--- src/rtl/limber_gnrl_pkg.sv ---
// +-----------------------------------------------------------------------------+
// | limber_gnrl_pkg : shared types, limits and helpers for Limber generic RAMs. |
// | Revision: 1.0                                                               |
// +-----------------------------------------------------------------------------+
`default_nettype none

package limber_gnrl_pkg;

  localparam int RAMDP_MAX_DLY = 8;
  localparam int RAMDP_MAX_DW  = 256;
  localparam int RAMDP_MAX_MW  = 64;

  typedef enum logic [0:0] {
    IDLE  = 1'b0,
    CLEAR = 1'b1
  } ramdp_state_e;

  // Lane-masked merge on max-width vectors; callers size-cast in and out.
  function automatic logic [RAMDP_MAX_DW-1:0] lane_merge(
    input logic [RAMDP_MAX_DW-1:0] old_w,
    input logic [RAMDP_MAX_DW-1:0] new_w,
    input logic [RAMDP_MAX_MW-1:0] mask,
    input int                      mw,
    input int                      dw
  );
    logic [RAMDP_MAX_DW-1:0] res;
    int lw;
    lw  = dw / mw;
    res = old_w;
    for (int b = 0; b < RAMDP_MAX_DW; b++) begin
      if (b < dw) begin
        if (mask[b / lw]) res[b] = new_w[b];
      end
    end
    return res;
  endfunction

endpackage

`default_nettype wire

--- src/rtl/limber_gnrl_vpipe.sv ---
// +-----------------------------------------------------------------------------+
// | limber_gnrl_vpipe : DLY-stage valid+data shift pipeline; data held when idle.|
// | Revision: 1.0                                                               |
// +-----------------------------------------------------------------------------+
`default_nettype none

module limber_gnrl_vpipe #(
  parameter int DLY = 1,
  parameter int DW  = 32
) (
  input  logic          clk,
  input  logic          rst,
  input  logic          vld_i,
  input  logic [DW-1:0] dat_i,
  output logic          vld_o,
  output logic [DW-1:0] dat_o
);

  logic [DLY-1:0] vld_q;
  logic [DW-1:0]  dat_q [DLY];

  always_ff @(posedge clk) begin
    if (rst) begin
      vld_q <= '0;
      for (int i = 0; i < DLY; i++) dat_q[i] <= '0;
    end else begin
      vld_q[0] <= vld_i;
      if (vld_i) dat_q[0] <= dat_i;
      for (int i = 1; i < DLY; i++) begin
        vld_q[i] <= vld_q[i-1];
        if (vld_q[i-1]) dat_q[i] <= dat_q[i-1];
      end
    end
  end

  assign vld_o = vld_q[DLY-1];
  assign dat_o = dat_q[DLY-1];

endmodule

`default_nettype wire

--- src/rtl/limber_gnrl_ramdp_pipe.sv ---
// +-----------------------------------------------------------------------------+
// | limber_gnrl_ramdp_pipe : 1W/1R RAM, lane mask, DLY read pipe, zero-fill.    |
// | Option LIMBER_RAMDP_WR_BYPASS_EN: write-first forwarding on collisions.     |
// | Revision: 1.0                                                               |
// +-----------------------------------------------------------------------------+
`default_nettype none

module limber_gnrl_ramdp_pipe
  import limber_gnrl_pkg::*;
#(
  parameter int DP       = 16,
  parameter int DW       = 32,
  parameter int MW       = 4,
  parameter int AW       = 4,
  parameter int DLY      = 1,
  parameter int INIT_CLR = 1
) (
  input  logic          clk,
  input  logic          rst,
  output logic          init_busy,
  input  logic          wr_en,
  input  logic [AW-1:0] wr_addr,
  input  logic [DW-1:0] wr_data,
  input  logic [MW-1:0] wr_mask,
  output logic          wr_ready,
  input  logic          rd_en,
  input  logic [AW-1:0] rd_addr,
  output logic          rd_ready,
  output logic          rd_valid,
  output logic [DW-1:0] rd_data
);

  localparam int            IW     = (DP > 1) ? $clog2(DP) : 1;
  localparam logic [AW:0]   DP_L   = (AW+1)'(DP);
  localparam logic [IW-1:0] LAST_L = IW'(DP - 1);

  if (DW % MW != 0) begin : g_chk_mw
    $error("DW must be a multiple of MW");
  end
  if (DLY < 1 || DLY > RAMDP_MAX_DLY) begin : g_chk_dly
    $error("DLY out of range");
  end
  if (DP < 2 || DP > (1 << AW)) begin : g_chk_dp
    $error("DP must be >= 2 and fit in AW address bits");
  end
  if (DW > RAMDP_MAX_DW || MW > RAMDP_MAX_MW) begin : g_chk_width
    $error("DW or MW exceeds package limits");
  end

  ramdp_state_e  state_q, state_d;
  logic [IW-1:0] ptr_q, ptr_d;

  always_ff @(posedge clk) begin
    if (rst) begin
      state_q <= (INIT_CLR != 0) ? CLEAR : IDLE;
      ptr_q   <= '0;
    end else begin
      state_q <= state_d;
      ptr_q   <= ptr_d;
    end
  end

  always_comb begin
    state_d = state_q;
    ptr_d   = ptr_q;
    case (state_q)
      CLEAR: begin
        ptr_d = ptr_q + 1'b1;
        if (ptr_q == LAST_L) begin
          state_d = IDLE;
          ptr_d   = '0;
        end
      end
      default: ;
    endcase
  end

  assign init_busy = (state_q == CLEAR);
  assign wr_ready  = (state_q == IDLE);
  assign rd_ready  = (state_q == IDLE);

  logic wr_acc, rd_acc, wr_inr, rd_inr;
  assign wr_acc = wr_en & wr_ready;
  assign rd_acc = rd_en & rd_ready;
  assign wr_inr = ({1'b0, wr_addr} < DP_L);
  assign rd_inr = ({1'b0, rd_addr} < DP_L);

  // Single physical write port, shared between the clear sequencer and users.
  logic          mem_we;
  logic [IW-1:0] mem_wa;
  logic [DW-1:0] mem_wd;
  logic [MW-1:0] mem_wm;

  always_comb begin
    mem_we = wr_acc & wr_inr;
    mem_wa = wr_addr[IW-1:0];
    mem_wd = wr_data;
    mem_wm = wr_mask;
    if (init_busy) begin
      mem_we = 1'b1;
      mem_wa = ptr_q;
      mem_wd = '0;
      mem_wm = '1;
    end
  end

  logic [DW-1:0] mem_q [DP];

  always_ff @(posedge clk) begin
    if (mem_we) begin
      mem_q[mem_wa] <= DW'(lane_merge(RAMDP_MAX_DW'(mem_q[mem_wa]), RAMDP_MAX_DW'(mem_wd),
                                      RAMDP_MAX_MW'(mem_wm), MW, DW));
    end
  end

  logic [DW-1:0] rd_word;

  always_comb begin
    rd_word = '0;
    if (rd_inr) rd_word = mem_q[rd_addr[IW-1:0]];
`ifdef LIMBER_RAMDP_WR_BYPASS_EN
    if (wr_acc && rd_inr && (wr_addr == rd_addr)) begin
      rd_word = DW'(lane_merge(RAMDP_MAX_DW'(rd_word), RAMDP_MAX_DW'(wr_data),
                               RAMDP_MAX_MW'(wr_mask), MW, DW));
    end
`endif
  end

  limber_gnrl_vpipe #(
    .DLY (DLY),
    .DW  (DW)
  ) u_vpipe (
    .clk   (clk),
    .rst   (rst),
    .vld_i (rd_acc),
    .dat_i (rd_word),
    .vld_o (rd_valid),
    .dat_o (rd_data)
  );

endmodule

`default_nettype wire
--- config.mk ---
export PLATFORM = ihp-sg13g2
export DESIGN_NAME = limber_gnrl_ramdp_pipe
export DESIGN_NICKNAME = d
export VERILOG_FILES = /design/src/rtl/limber_gnrl_pkg.sv /design/src/rtl/limber_gnrl_vpipe.sv /design/src/rtl/limber_gnrl_ramdp_pipe.sv
export SDC_FILE = /design/constraint.sdc
export NUM_CORES = 1
export LEC_CHECK = 0
export BUFFER_PORTS_ARGS = -buffer_cell sg13g2_buf_2
export CAP_MARGIN = 20
export CORE_MARGIN = 20
export CORE_UTILIZATION = 44
export DETAILED_ROUTE_END_ITERATION = 10
export SLEW_MARGIN = 5
export SYNTH_ARGS = -nofsm -noshare
export SYNTH_HDL_FRONTEND = slang
export SYNTH_SLANG_ARGS = --single-unit
--- constraint.sdc ---
create_clock -name clk -period 2.6 [get_ports clk]
set_clock_uncertainty 0.05 [all_clocks]
set_input_delay 0 -clock clk [delete_from_list [all_inputs] [get_ports clk]]
set_output_delay 0 -clock clk [all_outputs]
set_load 0.02 [all_outputs]
==> impl_metrics.ini, run 1 <==
[routing]
routed_wl_um = 87200
drc = 0
wl_metal3_um = 40700
metal4WireLength_um = 1550
drtPass1Iterations = 4
first_iter_violations = 577
via_per_inst = 6.00
dr.max_layer_used = Metal5
metal2_length_um = 44900
vias = 14774
wire_per_inst_um = 35.4
ant_nets = 0

[synthesis]
syn_area_sq_um = 47400
yosysWarnings = 1
synth_cell_type_count = 27
synth_cells = 1713
synth_largest_area_cell = dfrbpq_1
synthFlopType = dfrbpq_1
synthTopCellsByArea = dfrbpq_1 (57%), mux2_1 (22%), mux4_1 (10%)
syn_area_per_cell_sq_um = 27.6
yosysSeqAreaShare_pct = 56.9
synth_top_area_share_pct = 56.9
ys_ff_latch = 550

[global_routing]
grtUsageTotal_pct = 8.37
antenna_found_initial = 0
grt_pass1_vias = 16512
grt_pass1_wl_um = 129000
grt_max_degree = 17
grt-ovfl-total = 0

[floorplanning]
die_w_um = 368
core-area_sq_um = 107000
dieArea_sq_um = 135000
tap_cells = 0
num_io_pins = 84
fp.dieH_um = 368
rows = 86
start_util_pct = 44.4

[clock_tree]
clkTransAtPathRegs_ns = 0.02
clock-root-buffer = buf_16
worstSkewPairLatency_ns = 0.34
h-tree-depth = 4
cts.sink_count = 550
cts_setup_buffers = 0
cts_tree = done
cts.path.max_buffers = 3
cts_buffers = 86

[timing]
max_freq_ghz = 0.464
finalCritPeriodShare_pct = 82.8
drv_fanout = 1
fin_ws_ns = 0.446
slew_viol_final = 0
period_needed_ns = 2.15
maxSlewHeadroom_pct = 63.2
tns_ns = 0
finalSetupViolCount = 0
tightest_slew_ns = 0.923
hold_violations = 0
rsz0062_at_grt = no

[placement]
gp_congestion = 0.514
place_worst_setup_slack_ns = 0.464
place_inst = 2337
portBuffers = 83
hpwl_um = 63100

[cells_and_area]
antennaDiodeCount = 0
layout_common_cells = mux2_1 (579), dfrbpq_1 (550), tiehi (550)
layout_commonest_cell = mux2_1
synthToLayoutAreaGrowth_pct = 17.5
nets = 2502
final_util_pct = 52.2
stdcell_count = 2464
drive_gt1_share_pct = 8.28

[setup_path]
cp_data_required_time_ns = 2.76
end_kind = register
critPathLaunchType = register
crit_type = reg -> reg
cp_max_fo = 8
arrival_ns = 2.32

[outcome]
violations = fanout limit
outcome = finished with violations

[power]
irDropWorstVdd_mv = 9.74
finalPower_mw = 21.0
p_leak_nw = 3580
p_per_area_nw_per_um2 = 377

[worst_hold_path]
hp-class = in -> reg

[flow_run]
drv_cap = 0
power breakdown:
part / switching (mW) / internal, mW
Sequential: 0.112 / 11.9
Combinational: 0.394 / 0.588
Clock: 2.61 / 5.41
Total: 3.12 / 17.9
through the flow:
stage | area, sq um | hold WS, ns
after floorplan | 51300 | 0.130
after global placement | 50800 | 0.120
after detailed placement | 50800 | 0.122
after CTS | 55700 | 0.00434
after global routing | 55700 | 0.0142
final | 55700 | 0.0471
per-layer routing:
layer | track usage [%] | up-vias
Metal2 | 19.5 | 6835
Metal5 | 0 | -
Metal3 | 14.3 | 197
Metal1 | - | 7737
Metal4 | 0.152 | 5
path summary, 6_finish.rpt:
check	startpoint	endpoint	slack (ns)	cells past startpoint
max	init_busy$_SDFF_PP1_	mem_q[14][16]$_DFFE_PP_	0.45	6
min	rd_addr[0]	u_vpipe.dat_q[0][4]$_SDFFCE_PN0P_	0.05	4
max reg2reg	init_busy$_SDFF_PP1_	mem_q[14][16]$_DFFE_PP_	0.45	6
min reg2reg	mem_q[15][21]$_DFFE_PP_	mem_q[15][21]$_DFFE_PP_	0.26	1
flip-flops by register name, summed over array words and instances (netlist names):
signal	cells
mem_q	512
ptr_q	4
u_vpipe.vld_o	1
init_busy	1
u_vpipe.dat_q	32
Yosys cell counts, types with 4 or more instances:
| cell | instances |
|---|---|
| and3_1 | 8 |
| a22oi_1 | 32 |
| nand3b_1 | 4 |
| nor3_1 | 6 |
| o21ai_1 | 7 |
| buf_2 | 95 |
| dfrbpq_1 | 550 |
| nand3_1 | 58 |
| a21o_1 | 7 |
| nor2b_1 | 33 |
| buf_1 | 16 |
| nor2_1 | 6 |
| buf_8 | 15 |
| mux2_1 | 579 |
| buf_16 | 8 |
| nand2_1 | 64 |
| mux4_1 | 127 |
| buf_4 | 80 |
| inv_1 | 6 |
worst max-delay path, cell delays in order (launching register included):
cell	delay (ns)
dfrbpq_1	0.21
buf_2	0.15
nand2b_2	0.14
o21ai_1	0.32
buf_1	0.19
nand3_1	0.70
mux2_1	0.28
area by class of cell:
class | count | area [sq um]
fillers | 5478 | 50900
flip-flops and latches | 550 | 26900
multi-input cells | 942 | 17500
clock buffers | 97 | 4400
tie cells | 550 | 3990
repair buffers | 318 | 2770
inverters | 6 | 32.7
clock inverters | 1 | 7.26
kinds of logic (layout without fill, tap and decap cells):
family,Yosys count,count (layout),synth area share [%]
buffers and inverters,220,422,6.10
and+or+nand+nor,186,186,3.42
xor gates and xnor gates,3,3,0.0920
AOI/OAI and AO/OA,47,47,1.07
DFF,550,550,56.9
muxes,706,706,32.4
other,1,550,0.0153
what timing repair did:
item	CTS	global route
hold endpoints to repair	73	0
gates resized for setup	0	0
hold buffers	29	0
No activity file was read; power rests on OpenSTA's default activity.
==> inputs of run 2 (changes only) <==
clock period = 2 ns   (was 2.6 ns; I/O delays follow)
==> run 2 against run 1 <==
Compared with the run above: the flow still finishes with violations (fanout limit); fmax increased by 15%; clock power increased by 31%; worst hold slack improved by 0.022 ns; critical path depth unchanged; non-clock buffer count increased by 35; flip-flop and latch count unchanged; cell area increased by 0.77%; critical endpoint is now u_vpipe.dat_q[0][10]$_SDFFCE_PN0P_.
==> impl_metrics.ini, run 2 (synthesis gave the netlist of run 1 again) <==
[outcome]
outcome = finished with violations
violations = fanout limit

[routing]
wl_metal3_um = 41100
metal2_length_um = 45100
drc = 0
wire_per_inst_um = 35.1
dr.max_layer_used = Metal5
metal4WireLength_um = 1400
via_per_inst = 5.95
vias = 14858
first_iter_violations = 658
drtPass1Iterations = 4
routed_wl_um = 87600
ant_nets = 0

[global_routing]
grt_pass1_vias = 16537
grtUsageTotal_pct = 8.41
grt_max_degree = 17
grt-ovfl-total = 0
antenna_found_initial = 0
grt_pass1_wl_um = 130000

[floorplanning]
die_w_um = 368
num_io_pins = 84
start_util_pct = 44.4
fp.dieH_um = 368
core-area_sq_um = 107000
tap_cells = 0
rows = 86
dieArea_sq_um = 135000

[cells_and_area]
antennaDiodeCount = 0
layout_common_cells = mux2_1 (579), dfrbpq_1 (550), tiehi (550)
fin_area_sq_um = 56100
layout_commonest_cell = mux2_1
largest_reg_flops = 512
nets = 2537
drive_gt1_share_pct = 8.96
reg_top3 = mem_q: 512 flops, u_vpipe.dat_q: 32 flops, ptr_q: 4 flops
synthToLayoutAreaGrowth_pct = 18.5
regMostFlops = mem_q

[clock_tree]
cts_setup_buffers = 0
holdBufCountCts = 30
clkTransAtPathRegs_ns = 0.02
cts_buffers = 86
cts.sink_count = 550
clock-root-buffer = buf_16
postCtsResizedCells = 0
cts.path.max_buffers = 3
h-tree-depth = 4
cts_tree = done
worstSkewPairLatency_ns = 0.33

[setup_path]
cp_max_fo = 7
crit_top_cell = buf_1
path_cells = buf_1 > nand2b_1 > nor3_1 > buf_1 > a22oi_1 > nand2_1
r2r_setup_slack_ns = 0.12
cp_data_required_time_ns = 2.16
arrival_ns = 2.03
end_kind = register
crit_type = reg -> reg
cp-startpoint = init_busy$_SDFF_PP1_
slowest_stage = nor3_1
rr_startpoint = init_busy$_SDFF_PP1_
r2r_cells = 6
slowest_delay_ns = 0.47
critPathLaunchType = register
r2r_end = u_vpipe.dat_q[0][10]$_SDFFCE_PN0P_

[flow_run]
drv_cap = 0

[timing]
drv_fanout = 1
finalSetupViolCount = 0
slew_viol_final = 0
tightest_slew_ns = 0.503
max_freq_ghz = 0.533
period_needed_ns = 1.88
hold_violations = 0
tns_ns = 0
finalCritPeriodShare_pct = 93.9
maxSlewHeadroom_pct = 79.9
rsz0062_at_grt = no

[power]
p_leak_nw = 3560
irDropWorstVdd_mv = 6.55
p_per_area_nw_per_um2 = 487

[placement]
dpl_cell_area_sq_um = 51200
portBuffers = 83
hpwl_um = 62800
gp_congestion = 0.513

[worst_hold_path]
whs_path_depth = 4
hp-class = in -> reg
hp-start = wr_data[10]
hold_end = mem_q[10][10]$_DFFE_PP_
## run 2: cell count changes in the layout (fill, tap and decap cells not counted), sizes merged
cell and change:
buf +34, dlygate4sd3 +1
## run 2: how the worst max path moves through the flow
stage	to	slack, ns	depth (start not counted)
5_1_grt	u_vpipe.dat_q[0][10]$_SDFFCE_PN0P_	0.01	7
4_1_cts	u_vpipe.dat_q[0][9]$_SDFFCE_PN0P_	0.18	7
3_3_place_gp	u_vpipe.dat_q[0][9]$_SDFFCE_PN0P_	0.20	6
3_5_place_dp	u_vpipe.dat_q[0][10]$_SDFFCE_PN0P_	0.15	7
2_1_floorplan	mem_q[12][15]$_DFFE_PP_	0.75	8
6_report	u_vpipe.dat_q[0][10]$_SDFFCE_PN0P_	0.12	6
## run 2: layout make-up
type | count | area [sq um]
inverters | 6 | 32.7
clock buffers | 97 | 4400
multi-input cells | 942 | 17500
clock inverters | 1 | 7.26
flip-flops and latches | 550 | 26900
tie cells | 550 | 3990
repair buffers | 353 | 3200
fillers | 5428 | 50500
## run 2: critical path, delay by kind of cell (launching register included)
family	cells	cell delay [ns]
DFF	1	0.21
buffers and inverters	2	0.57
AOI/OAI and AO/OA	1	0.12
and+or+nand+nor	3	0.80
## run 2: per-stage QoR
step / instances / setup WS (ns) / utilization, % / hold slack [ns] / power, mW
6_report: 2499 / 0.123 / 52.6 / 0.0695 / 27.3
5_1_grt: 2499 / 0.0124 / 52.6 / 0.0253 / 27.9
4_1_cts: 2499 / 0.175 / 52.6 / 0.00695 / 27.4
3_5_place_dp: 2371 / 0.153 / 48.0 / 0.155 / 16.9
3_3_place_gp: 2371 / 0.202 / 48.0 / 0.146 / 16.9
2_1_floorplan: 2262 / 0.748 / - / 0.130 / 16.7
## run 2: where the power goes
group          switching [mW]  internal, mW
Sequential              0.145          15.4
Clock                    3.42          7.04
Combinational           0.516         0.778
## run 2: routing by layer
metal	global-route usage, %	up-vias
Metal1	-	7792
Metal2	19.6	6919
Metal3	14.4	145
Metal4	0.0992	2
Metal5	0	-
